**config.mk**
```make
export PLATFORM = asap7
export DESIGN_NAME = bcd_tick_counter
export DESIGN_NICKNAME = d
export VERILOG_FILES = /design/src/rtl/bcd_tick_counter_pkg.sv /design/src/rtl/bcd_digit.sv /design/src/rtl/bcd_tick_counter.sv
export SDC_FILE = /design/constraint.sdc
export NUM_CORES = 1
export LEC_CHECK = 0
export ABC_AREA = 1
export BUFFER_PORTS_ARGS = -buffer_cell BUFx2_ASAP7_75t_R
export CORE_MARGIN = 1
export CORE_UTILIZATION = 35
export CORNER = TC
export DETAILED_ROUTE_END_ITERATION = 10
export PLACE_DENSITY = 0.59
export SLEW_MARGIN = 20
export SYNTH_ARGS = -nofsm -noshare
export SYNTH_HDL_FRONTEND = slang
export SYNTH_SLANG_ARGS = --single-unit
```
**constraint.sdc**
```tcl
# times in ps, capacitances in fF
create_clock -name clk -period 310 [get_ports clk]
set_input_delay 31 -clock clk [delete_from_list [all_inputs] [get_ports clk]]
set_output_delay 31 -clock clk [all_outputs]
set_load 1 [all_outputs]
```
**src/rtl/bcd_tick_counter_pkg.sv**
```systemverilog
// Shared types and constants for the tick-driven BCD counter.
// Holds the run/stop state encoding, digit width and the digit clamp helper.
package bcd_tick_counter_pkg;

  localparam int DIGIT_W = 4;
  localparam logic [DIGIT_W-1:0] BCD_MAX_DIGIT = 4'd9;

  typedef enum logic {
    STOPPED = 1'b0,
    RUNNING = 1'b1
  } state_t;

  function automatic logic [DIGIT_W-1:0] clamp_digit(input logic [DIGIT_W-1:0] d);
    return (d > BCD_MAX_DIGIT) ? BCD_MAX_DIGIT : d;
  endfunction

endpackage

```
**src/rtl/bcd_digit.sv**
```systemverilog
// One decimal digit: load with clamp, or step up/down when enabled; updates on the next clk.
// term flags the digit that carries/borrows into its neighbour for the current direction.
module bcd_digit
  import bcd_tick_counter_pkg::*;
(
  input  logic               clk,
  input  logic               rst,
  input  logic               en,
  input  logic               up,
  input  logic               load,
  input  logic [DIGIT_W-1:0] load_digit,
  output logic [DIGIT_W-1:0] digit,
  output logic               term
);

  // >= keeps the rollover safe even if the digit were ever out of range
  assign term = up ? (digit >= BCD_MAX_DIGIT) : (digit == '0);

  always_ff @(posedge clk) begin
    if (rst) begin
      digit <= '0;
    end else if (load) begin
      digit <= clamp_digit(load_digit);
    end else if (en) begin
      if (up) begin
        digit <= (digit >= BCD_MAX_DIGIT) ? '0 : digit + 4'd1;
      end else begin
        digit <= (digit == '0) ? BCD_MAX_DIGIT : digit - 4'd1;
      end
    end
  end

endmodule

```
**src/rtl/bcd_tick_counter.sv**
```systemverilog
// Run/stop up/down BCD counter ticked by rising edges of clk_div sampled as data in clk.
// bcd updates on the counted edge; tick/wrap pulse for the following cycle; no backpressure.
module bcd_tick_counter
  import bcd_tick_counter_pkg::*;
#(
  parameter int DIGITS = 4
) (
  input  logic                    clk,
  input  logic                    rst,
  input  logic                    clk_div,
  input  logic                    start,
  input  logic                    stop,
  input  logic                    up,
  input  logic                    load,
  input  logic [DIGIT_W*DIGITS-1:0] load_val,
  output logic [DIGIT_W*DIGITS-1:0] bcd,
  output logic                    tick,
  output logic                    wrap,
  output logic                    running
);

  logic              clk_div_q;
  logic              edge_det;
  logic              count_en;
  state_t            state;
  state_t            state_nxt;
  logic [DIGITS:0]   en;
  logic [DIGITS-1:0] term;

  always_ff @(posedge clk) begin
    if (rst) begin
      clk_div_q <= 1'b0;
    end else begin
      clk_div_q <= clk_div;
    end
  end

  assign edge_det = clk_div & ~clk_div_q;
  // counting looks at the state before this cycle's start/stop takes effect
  assign count_en = edge_det & (state == RUNNING) & ~load;

  always_ff @(posedge clk) begin
    if (rst) begin
      state <= STOPPED;
    end else begin
      state <= state_nxt;
    end
  end

  always_comb begin
    state_nxt = state;
    case (state)
      STOPPED: if (start && !stop) state_nxt = RUNNING;
      RUNNING: if (stop) state_nxt = STOPPED;
      default: state_nxt = STOPPED;
    endcase
  end

  assign running = (state == RUNNING);

  assign en[0] = count_en;

  for (genvar i = 0; i < DIGITS; i++) begin : g_digit
    bcd_digit u_digit (
      .clk        (clk),
      .rst        (rst),
      .en         (en[i]),
      .up         (up),
      .load       (load),
      .load_digit (load_val[i*DIGIT_W +: DIGIT_W]),
      .digit      (bcd[i*DIGIT_W +: DIGIT_W]),
      .term       (term[i])
    );
    assign en[i+1] = en[i] & term[i];
  end

  // carry out of the top digit is exactly the all-9s/all-0s rollover
  always_ff @(posedge clk) begin
    if (rst) begin
      tick <= 1'b0;
      wrap <= 1'b0;
    end else begin
      tick <= count_en;
      wrap <= en[DIGITS];
    end
  end

endmodule
```
==> results of run 1 <==
## routing by layer
metal / track usage (%) / vias to the layer above / part of all wire, %
M1: - / 856 / -
M2: 13.2 / 1106 / 41
M3: 12.3 / 83 / 48
M4: 2.25 / 18 / 8.3
M5: 1.40 / 0 / 2.8
M6: 0 / 0 / 0
M7: 0 / - / 0
## Yosys cell counts
library cell	count	area, µm²
AND2x2_ASAP7_75t_R	10	0.875
AND3x1_ASAP7_75t_R	6	0.525
AND3x4_ASAP7_75t_R	1	0.204
AND4x1_ASAP7_75t_R	1	0.102
AO21x1_ASAP7_75t_R	14	1.22
AO22x1_ASAP7_75t_R	1	0.131
AOI21x1_ASAP7_75t_R	22	2.57
AOI22x1_ASAP7_75t_R	2	0.292
BUFx2_ASAP7_75t_R	8	0.583
BUFx3_ASAP7_75t_R	1	0.0875
BUFx6f_ASAP7_75t_R	1	0.146
DFFHQNx1_ASAP7_75t_R	20	5.83
INVx1_ASAP7_75t_R	35	1.53
INVx2_ASAP7_75t_R	5	0.292
INVx3_ASAP7_75t_R	1	0.0729
NAND2x1_ASAP7_75t_R	23	2.01
NAND3x1_ASAP7_75t_R	4	0.642
NOR2x1_ASAP7_75t_R	20	1.75
NOR2x2_ASAP7_75t_R	2	0.292
NOR3x1_ASAP7_75t_R	5	0.802
OA211x2_ASAP7_75t_R	2	0.233
OA21x2_ASAP7_75t_R	20	2.04
OAI21x1_ASAP7_75t_R	19	2.22
OR3x1_ASAP7_75t_R	12	1.05
XNOR2x2_ASAP7_75t_R	1	0.160
XOR2x2_ASAP7_75t_R	1	0.160
## cell type report
| type | instances | area share, % |
|---|---|---|
| Multi-Input combinational cell | 166 | 56.3 |
| Tap cell | 62 | 5.90 |
| Clock inverter | 1 | 0.238 |
| Inverter | 41 | 6.18 |
| Timing Repair Buffer | 47 | 11.6 |
| Sequential cell | 20 | 19.0 |
| Clock buffer | 3 | 0.713 |
## final timing paths
path | slack (ps) | cells past startpoint | endpoint | from
max | 20 | 7 | g_digit[3].u_digit.digit[2]$_SDFFE_PP0P_ | g_digit[0].u_digit.digit[2]$_SDFFE_PP0P_
min | 5 | 2 | running$_SDFF_PP0_ | start
max reg2reg | 20 | 7 | g_digit[3].u_digit.digit[2]$_SDFFE_PP0P_ | g_digit[0].u_digit.digit[2]$_SDFFE_PP0P_
min reg2reg | 77 | 2 | g_digit[1].u_digit.digit[2]$_SDFFE_PP0P_ | g_digit[1].u_digit.digit[2]$_SDFFE_PP0P_
## registers in the layout, summed over array words and instances (netlist names)
name                   flops
running                    1
tick                       1
clk_div_q                  1
g_digit.u_digit.digit     16
wrap                       1
## worst max-delay path, cell delays in order, from the launching register on
cell and delay [ps]:
DFFHQNx1_ASAP7_75t_R 81, NAND3x1_ASAP7_75t_R 42, NOR3x1_ASAP7_75t_R 20, OAI21x1_ASAP7_75t_R 39, NOR2x2_ASAP7_75t_R 25, AOI21x1_ASAP7_75t_R 32, NAND2x1_ASAP7_75t_R 16, AOI21x1_ASAP7_75t_R 13
## metrics by stage
stage	power [mW]	worst slack [ps]	instances	hold slack (ps)	utilization, %
6_report	0.204	20.1	340	5.20	42.9
3_3_place_gp	0.168	30.7	335	57.0	42.4
4_1_cts	0.205	21.7	340	4.09	42.9
3_5_place_dp	0.168	29.5	335	57.9	42.4
2_1_floorplan	0.152	47.1	237	36.2	-
5_1_grt	0.211	6.66	340	0.998	42.9
## power by group through the flow
stage	sequential [mW]	clock [mW]	combinational [mW]
floorplan	0.0887	0	0.0629
global placement	0.0906	0	0.0774
detailed placement	0.0906	0	0.0772
CTS	0.0873	0.0400	0.0777
global route	0.0877	0.0422	0.0813
finish	0.0873	0.0391	0.0771
## kinds of logic after synthesis
group	Yosys count
DFF	20
and+or+nand+nor	84
xor gates and xnor gates	2
buffers and inverters	51
AOI/OAI and AO/OA	80
==> impl_metrics.tcl, run 1 <==
set metrics [dict create \
    outcome "completed" \
    postPlaceCellArea_um2 30.3 \
    cts-hold-fix-buffers 1 \
    post_route_cell_area_um2 30.7 \
    place.detailed.hpwl_um 422 \
    place.port_buffers 41 \
    timing.final.crit_period_ps 290 \
    hold_viol 0 \
    floorplan.initialDensity_pct 36.2 \
    powerDensity_mw_per_mm2 6640 \
    syn_nets 260 \
    max_clock_freq_ghz 3.45 \
    highest_count_cells_in_the_layout_ignoring_fill_and_taps "BUFx2_ASAP7_75t_R (45), INVx1_ASAP7_75t_R (35), NAND2x1_ASAP7_75t_R (23)" \
    synth_comb_area_leader "compound AO/OA/AOI/OAI gates" \
    endpoint_kind "flop" \
    tightestPinTransition_ps 90.6 \
    layout_commonest_cell "BUFx2_ASAP7_75t_R" \
    cts.root.buffer_cell "BUFx2_ASAP7_75t_R" \
    syn-mean-instance-area_um2 0.109 \
    synthesized_area_fraction_occupied_by_xor_and_xnor_cells_pct 1.24 \
    floorplan.io_pins 42 \
    fraction_of_power_consumed_by_sequential_logic_pct 42.9 \
    ant_nets 0 \
    post_cts.repair.setup_buffers 0 \
    relSlewSlack_pct 71.7 \
    ys_types 26 \
    pin_count_of_the_biggest_net_entering_global_routing 20 \
    ctsResizeCount 0 \
    cts_num_sinks 20 \
    die_width_um 10.6 \
    max_cap_viol_count 0 \
    yosys.area_share.simple_pct 32.0 \
    switching_share_pct 37.8 \
    die_h_um 10.6 \
    unrepaired_setup_endpoints_after_global_routing "false" \
    power.static_leakage_nw 24.1 \
    totalWireLength_um 532 \
    n_antenna_cell 0 \
    grt_first_pass_wirelength_um 877 \
    clock_latency_ps 51 \
    p_switching_mw 0.0770 \
    fp.dieArea_um2 112 \
    post_synth_fa_ha_maj_area_fraction_pct 0 \
    cts.path.max_buffers 2 \
    ffs_latches_synth 20 \
    m3RoutedLength_um 253 \
    groute.usage.overall_pct 6.01 \
    firstDrtPassIters 3 \
    max-vdd-ir-drop_mv 1.63 \
    flow.area_growth_from_synthesis_pct 18.7 \
    timing.critical_path.from_type "flop" \
    multi_input_area_um2 17.3 \
    worst-path-max-fanout 6 \
    share_clk_of_total_power_pct 19.2 \
    synthesis.yosys.warnings 1 \
    netlist_instances 237 \
    skew_ps 6.86 \
    vias_per_cell 6.07 \
    htreeDepth 1 \
    synth_sequential_area_ratio_pct 22.6 \
    core_region_area_um2 71.4 \
    fraction_of_the_mapped_netlist_area_in_compound_gates_pct 33.7 \
    cts_tree "built" \
    cts_inserted_buffers 3 \
    crit_arrival_ps 324 \
    fin_nets 302 \
    total_congestion_overflow_after_global_routing 0 \
    floorplan.rows 31 \
    worstHoldPathType "in -> reg" \
    globalplace.congestion 0.566 \
    cp_data_required_time_ps 344 \
    post_route_cells_drive_above_1_share_pct 33.8 \
    register_area_um2 5.83 \
    route.m4.wl_um 44 \
    final-setup-viol-count 0 \
    vias 2063 \
    finalSetupTns_ps 0 \
    criticalPathCategory "reg -> reg" \
    routedLengthm2_um 219 \
    detailedRoute.firstIterationViolations 22 \
    finalCritPeriodShare_pct 93.5 \
    wl_per_cell_um 1.56 \
    grt_pass1_vias 1983 \
    internal_cell_power_mw 0.127 \
    drc 0 \
    nFillCells 402 \
    pwr-share-comb_pct 37.9 \
    reg_clk_slew_reported_paths_ps 44 \
    netlist_area_um2 25.8 \
    final-max-slew-violation-count 0 \
]
Power figures use the tool's default switching activity.
==> run 2: changes to the inputs <==
--- a/config.mk
+++ b/config.mk
@@ -11,8 +11,10 @@
 export CORE_UTILIZATION = 35
 export CORNER = TC
 export DETAILED_ROUTE_END_ITERATION = 10
-export PLACE_DENSITY = 0.59
+export PLACE_DENSITY = 0.58
 export SLEW_MARGIN = 20
 export SYNTH_ARGS = -nofsm -noshare
 export SYNTH_HDL_FRONTEND = slang
+export SYNTH_HIERARCHICAL = 1
+export SYNTH_MINIMUM_KEEP_SIZE = 0
 export SYNTH_SLANG_ARGS = --single-unit
==> run 2 against run 1 <==
- utilization shrank 1.7 points
- clock skew is 3.6 ps lower
- non-clock buffer count rose by 6
- die area is 8.5% higher
- first-iteration DRC count is 14% higher
- critical endpoint is now g_digit[3].u_digit/digit[1]$_SDFFE_PP0P_
- largest cell class unchanged
==> impl_metrics.tcl, run 2 <==
set metrics [dict create \
    core_region_area_um2 79.9 \
    share_clk_of_total_power_pct 15.8 \
    timing.critical_path.from_type "flop" \
    totalWireLength_um 492 \
    cts-hold-fix-buffers 0 \
    clock_latency_ps 46 \
    fin_nets 332 \
    place.port_buffers 41 \
    netlist.area_leader.share_pct 20.4 \
    n_antenna_cell 0 \
    synthesis.yosys.warnings 36 \
    post_route_cells_drive_above_1_share_pct 33.9 \
    netlist_instances 267 \
    ant_nets 0 \
    pwr-share-comb_pct 42.4 \
    routedLengthm2_um 207 \
    place.detailed.hpwl_um 422 \
    firstDrtPassIters 4 \
    netlist_area_um2 28.5 \
    critical-path-slowest-cell "DFFHQNx1_ASAP7_75t_R" \
    groute.usage.overall_pct 5.24 \
    worst-path-max-fanout 5 \
    post_cts.repair.setup_buffers 0 \
    max_clock_freq_ghz 3.47 \
    commonest_cells_post_synth "AOI21x1_ASAP7_75t_R (40), INVx1_ASAP7_75t_R (39), NAND2x1_ASAP7_75t_R (30)" \
    grt_pass1_vias 2063 \
    cts.root.buffer_cell "BUFx2_ASAP7_75t_R" \
    ys_types 22 \
    highest_count_cells_in_the_layout_ignoring_fill_and_taps "BUFx2_ASAP7_75t_R (44), AOI21x1_ASAP7_75t_R (40), INVx1_ASAP7_75t_R (39)" \
    die_width_um 11.0 \
    ys_dominant_reg_cell "DFFHQNx1_ASAP7_75t_R" \
    m3RoutedLength_um 229 \
    floorplan.rows 33 \
    pin_count_of_the_biggest_net_entering_global_routing 29 \
    number_of_flip_flops_in_the_largest_register 16 \
    route.m4.wl_um 36 \
    flow.area_growth_from_synthesis_pct 15.3 \
    floorplan.initialDensity_pct 35.7 \
    die_h_um 11.0 \
    syn_nets 290 \
    crit_arrival_ps 323 \
    drc 0 \
    grt_first_pass_wirelength_um 853 \
    max_cap_viol_count 0 \
    worst_hold_slack_ps 2.10 \
    register_area_um2 5.83 \
    criticalPathCategory "reg -> reg" \
    worstHoldPathType "in -> reg" \
    floorplan.io_pins 42 \
    cts_num_sinks 20 \
    reg_clk_slew_reported_paths_ps 34 \
    max-vdd-ir-drop_mv 1.54 \
    multi_input_area_um2 18.1 \
    vias 2086 \
    finalSetupTns_ps 0 \
    finalCritPeriodShare_pct 93.0 \
    syn-mean-instance-area_um2 0.107 \
    cts.path.max_buffers 2 \
    powerDensity_mw_per_mm2 6410 \
    top_register "g_digit.u_digit/digit" \
    synth.area.top_cells "DFFHQNx1_ASAP7_75t_R (20%), AOI21x1_ASAP7_75t_R (16%), NAND2x1_ASAP7_75t_R (9.2%), NOR2x1_ASAP7_75t_R (8.9%), OAI21x1_ASAP7_75t_R (6.5%)" \
    switching_share_pct 39.3 \
    synthArstFlopShare_pct 0 \
    cp_data_required_time_ps 345 \
    cts_inserted_buffers 3 \
    most_instantiated_library_cell_after_synthesis "AOI21x1_ASAP7_75t_R" \
    nFillCells 430 \
    placed_cells_incl_taps 370 \
    detailedRoute.firstIterationViolations 25 \
    htreeDepth 1 \
    tightestPinTransition_ps 87.6 \
    total_congestion_overflow_after_global_routing 0 \
    fp.dieArea_um2 122 \
    ffs_latches_synth 20 \
    p_switching_mw 0.0830 \
    timing.final.crit_period_ps 288 \
    final-instance-count-excl-fill 373 \
    critPathMaxStageDelay_ps 66 \
    synth_sequential_area_ratio_pct 20.4 \
    vias_per_cell 5.59 \
    wl_per_cell_um 1.32 \
    layout_commonest_cell "BUFx2_ASAP7_75t_R" \
    endpoint_kind "flop" \
    crit_chain "NAND2x2 > NOR2x1 > AOI21x1 > AOI21x1 > NAND3x2 > NOR2x1 > NOR2x1 > INVx1 > OA21x2 > AOI21x1" \
    final-setup-viol-count 0 \
    power.static_leakage_nw 25.2 \
    synthDominantAreaCellType "DFFHQNx1_ASAP7_75t_R" \
    internal_cell_power_mw 0.128 \
    outcome "completed" \
    relSlewSlack_pct 72.6 \
    fraction_of_power_consumed_by_sequential_logic_pct 41.8 \
    ctsResizeCount 0 \
    skew_ps 3.29 \
    final-max-slew-violation-count 0 \
    globalplace.congestion 0.556 \
    hold_viol 0 \
    unrepaired_setup_endpoints_after_global_routing "false" \
    cts_tree "built" \
]
## run 2: cell count changes in the layout (fill, tap and decap cells not counted), moves of 6 or more
cell	delta
AO21x1_ASAP7_75t_R	+6
AND2x2_ASAP7_75t_R	-7
AND3x1_ASAP7_75t_R	-6
NAND2x1_ASAP7_75t_R	+7
AOI21x1_ASAP7_75t_R	+18
BUFx3_ASAP7_75t_R	+8
OR3x1_ASAP7_75t_R	-8
NOR2x1_ASAP7_75t_R	+9
INVx2_ASAP7_75t_R	+7
## run 2: worst paths after layout
path	from	end	slack [ps]	cells after the start
worst max-delay path	g_digit[0].u_digit/digit[0]$_SDFFE_PP0P_	g_digit[3].u_digit/digit[1]$_SDFFE_PP0P_	22	10
worst min-delay path	clk_div	clk_div_q$_SDFF_PP0_	2	2
worst max register to register	g_digit[0].u_digit/digit[0]$_SDFFE_PP0P_	g_digit[3].u_digit/digit[1]$_SDFFE_PP0P_	22	10
worst min register to register	g_digit[3].u_digit/digit[2]$_SDFFE_PP0P_	g_digit[3].u_digit/digit[2]$_SDFFE_PP0P_	84	2
## run 2: cell families after synthesis
| kind of cell | synth area share (%) |
|---|---|
| AO/OA/AOI/OAI | 35.1 |
| buffers and inverters | 16.1 |
| flip-flops | 20.4 |
| AND/OR/NAND/NOR | 28.3 |
## run 2: stage by stage
stage | util, % | worst slack [ps] | instance area (µm²) | power [mW]
floorplan | - | 27.6 | 28.5 | 0.167
global placement | 40.9 | 25.6 | 32.7 | 0.182
detailed placement | 40.9 | 22.7 | 32.7 | 0.182
CTS | 41.2 | 21.5 | 32.9 | 0.213
global route | 41.2 | 8.46 | 32.9 | 0.220
finish | 41.2 | 21.8 | 32.9 | 0.211
## run 2: power by group through the flow
stage	Clock (mW)	Combinational, mW	Sequential, mW
global placement	0	0.0902	0.0915
detailed placement	0	0.0903	0.0915
CTS	0.0341	0.0905	0.0882
global route	0.0359	0.0951	0.0887
floorplan	0	0.0781	0.0894
finish	0.0334	0.0895	0.0882
## run 2: final cells by class
cell class	count	share of cell area, %
inverter	56	8.46
timing repair buffer	53	12.3
sequential	20	17.7
multi-input combinational	175	55.0
tap	66	5.85
clock buffer	3	0.664
## run 2: per-layer routing
metal  GRT usage (%)  share of wire [%]
M2              11.7                 42
M3              10.4                 47
M4              1.68                7.3
M5              1.74                3.9
M6                 0                  0
M7                 0                  0
## run 2: worst max-delay path: cells and delay by family (launching register included)
family,cells,cell delay [ps]
AOI/OAI and AO/OA,4,80
DFF,1,66
buffers and inverters,1,17
and+or+nand+nor,5,111
==> run 3: changes to the inputs <==
--- a/config.mk
+++ b/config.mk
@@ -8,10 +8,11 @@
 export ABC_AREA = 1
 export BUFFER_PORTS_ARGS = -buffer_cell BUFx2_ASAP7_75t_R
 export CORE_MARGIN = 1
-export CORE_UTILIZATION = 35
+export CORE_UTILIZATION = 55
 export CORNER = TC
 export DETAILED_ROUTE_END_ITERATION = 10
-export PLACE_DENSITY = 0.58
+export GPL_TIMING_DRIVEN = 0
+export PLACE_DENSITY = 0.82
 export SLEW_MARGIN = 20
 export SYNTH_ARGS = -nofsm -noshare
 export SYNTH_HDL_FRONTEND = slang
==> constraint.sdc (replaced) <==
# times in ps, capacitances in fF
create_clock -name clk -period 340 [get_ports clk]
set_input_delay 34 -clock clk [delete_from_list [all_inputs] [get_ports clk]]
set_output_delay 34 -clock clk [all_outputs]
set_load 1 [all_outputs]
==> run 3 against run 2 <==
- sequential power is 11% lower
- register-to-register slack better by 13 ps
- non-clock buffer count is 4 higher
- clock power is 17% higher
- power is 3.1% lower
- wire length is 5.1% lower
- die area is 30% lower
- utilization is 26 points higher
- critical path type unchanged
- largest cell class unchanged
- largest power group unchanged
- highest routed layer unchanged
==> impl_metrics.tcl, run 3 (synthesis gave the netlist of run 2 again) <==
set metrics [dict create \
    hold_viol 0 \
    detailedRoute.firstIterationViolations 20 \
    die_h_um 9.20 \
    clock_latency_ps 49 \
    max-vdd-ir-drop_mv 1.62 \
    skew_ps 4.39 \
    worst-path-max-fanout 5 \
    grt_first_pass_wirelength_um 815 \
    number_of_flip_flops_in_the_largest_register 16 \
    dr.max_layer_used "M5" \
    post_route_cells_drive_above_1_share_pct 34.9 \
    fin_nets 336 \
    n_antenna_cell 0 \
    route.m4.wl_um 37 \
    endpoint_kind "flop" \
    highest_count_cells_in_the_layout_ignoring_fill_and_taps "BUFx2_ASAP7_75t_R (48), AOI21x1_ASAP7_75t_R (40), INVx1_ASAP7_75t_R (39)" \
    max_clock_freq_ghz 3.28 \
    vias 2152 \
    core_region_area_um2 50.0 \
    total_congestion_overflow_after_global_routing 0 \
    unrepaired_setup_endpoints_after_global_routing "false" \
    top_register "g_digit.u_digit/digit" \
    worstHoldPathType "in -> reg" \
    cts_inserted_buffers 3 \
    cts-hold-fix-buffers 0 \
    finalCoreUtilization_pct 66.7 \
    nFillCells 297 \
    firstDrtPassIters 3 \
    outcome "completed" \
    power.static_leakage_nw 26.6 \
    crit_arrival_ps 342 \
    relSlewSlack_pct 76.6 \
    place.detailed.hpwl_um 399 \
    totalWireLength_um 467 \
    fp.dieArea_um2 84.7 \
    reg_clk_slew_reported_paths_ps 40 \
    htreeDepth 1 \
    cts_tree "built" \
    post_cts.repair.setup_buffers 0 \
    vias_per_cell 5.91 \
    floorplan.initialDensity_pct 57.1 \
    powerDensity_mw_per_mm2 6120 \
    cts.path.max_buffers 2 \
    ant_nets 0 \
    finalSetupTns_ps 0 \
    criticalPathCategory "reg -> reg" \
    routedLengthm2_um 178 \
    cp_data_required_time_ps 377 \
    die_width_um 9.20 \
    finalCritPeriodShare_pct 89.6 \
    grt_pass1_vias 2082 \
    groute.usage.overall_pct 7.11 \
    ctsResizeCount 0 \
    final-setup-viol-count 0 \
    drc 0 \
    pin_count_of_the_biggest_net_entering_global_routing 18 \
    flow.area_growth_from_synthesis_pct 17.0 \
    floorplan.rows 26 \
    wl_per_cell_um 1.28 \
    m3RoutedLength_um 229 \
    floorplan.io_pins 42 \
    timing.final.crit_period_ps 305 \
    layout_commonest_cell "BUFx2_ASAP7_75t_R" \
    place.port_buffers 40 \
    cts_num_sinks 20 \
    cts.root.buffer_cell "BUFx2_ASAP7_75t_R" \
    tightestPinTransition_ps 74.8 \
    max_cap_viol_count 0 \
    final-max-slew-violation-count 0 \
    globalplace.congestion 0.534 \
    timing.critical_path.from_type "flop" \
]
-- run 3: cell count changes in the layout (fill, tap and decap cells not counted) --
cell / change
BUFx6f_ASAP7_75t_R: +8
BUFx4f_ASAP7_75t_R: +1
BUFx2_ASAP7_75t_R: +4
BUFx3_ASAP7_75t_R: -8
-- run 3: critical path, cell delays in order (launching register included) --
cell and delay [ps]:
DFFHQNx1_ASAP7_75t_R 79, INVx3_ASAP7_75t_R 23, NOR2x1_ASAP7_75t_R 22, AOI21x1_ASAP7_75t_R 27, AOI21x1_ASAP7_75t_R 21, NAND3x2_ASAP7_75t_R 25, NOR2x1_ASAP7_75t_R 19, NOR2x1_ASAP7_75t_R 25
INVx1_ASAP7_75t_R 16, OA21x2_ASAP7_75t_R 21, AOI21x1_ASAP7_75t_R 12
-- run 3: final timing paths --
| kind | from | endpoint | slack (ps) | cells after the start |
|---|---|---|---|---|
| max | g_digit[1].u_digit/digit[2]$_SDFFE_PP0P_ | g_digit[3].u_digit/digit[1]$_SDFFE_PP0P_ | 35 | 10 |
| max reg2reg | g_digit[1].u_digit/digit[2]$_SDFFE_PP0P_ | g_digit[3].u_digit/digit[1]$_SDFFE_PP0P_ | 35 | 10 |
| min | start | running$_SDFF_PP0_ | 9 | 2 |
| min reg2reg | running$_SDFF_PP0_ | running$_SDFF_PP0_ | 84 | 2 |
-- run 3: layer usage --
layer	track usage [%]	vias up
M1	-	921
M2	15.1	1116
M3	14.5	91
M4	2.19	24
M5	2.68	0
M6	0	0
M7	0	-
-- run 3: report_power, final --
group          internal (mW)  switching (mW)  total, mW
sequential            0.0741         0.00469     0.0788
combinational         0.0363          0.0503     0.0866
clock                 0.0145          0.0246     0.0391
total                  0.125          0.0796      0.204
-- run 3: layout make-up --
type                            instances  area (µm²)  area share [%]
Inverter                               56        2.78            8.34
Tap cell                               52        1.52            4.54
Sequential cell                        20        5.83            17.5
Clock buffer                            4       0.335            1.00
Buffer                                 16        1.81            5.41
Multi-Input combinational cell        175        18.1            54.3
Timing Repair Buffer                   41        2.99            8.95
-- run 3: through the flow --
step                worst slack (ps)  cell area, µm²  power, mW  cells  hold slack [ps]
global route                    22.3            33.4      0.212    364             6.07
global placement                41.8            33.0      0.168    359             61.4
CTS                             36.1            33.3      0.205    363            0.284
floorplan                       57.6            28.5      0.153    267             28.7
detailed placement              38.5            33.0      0.169    359             61.1
finish                          35.2            33.4      0.204    364             8.85
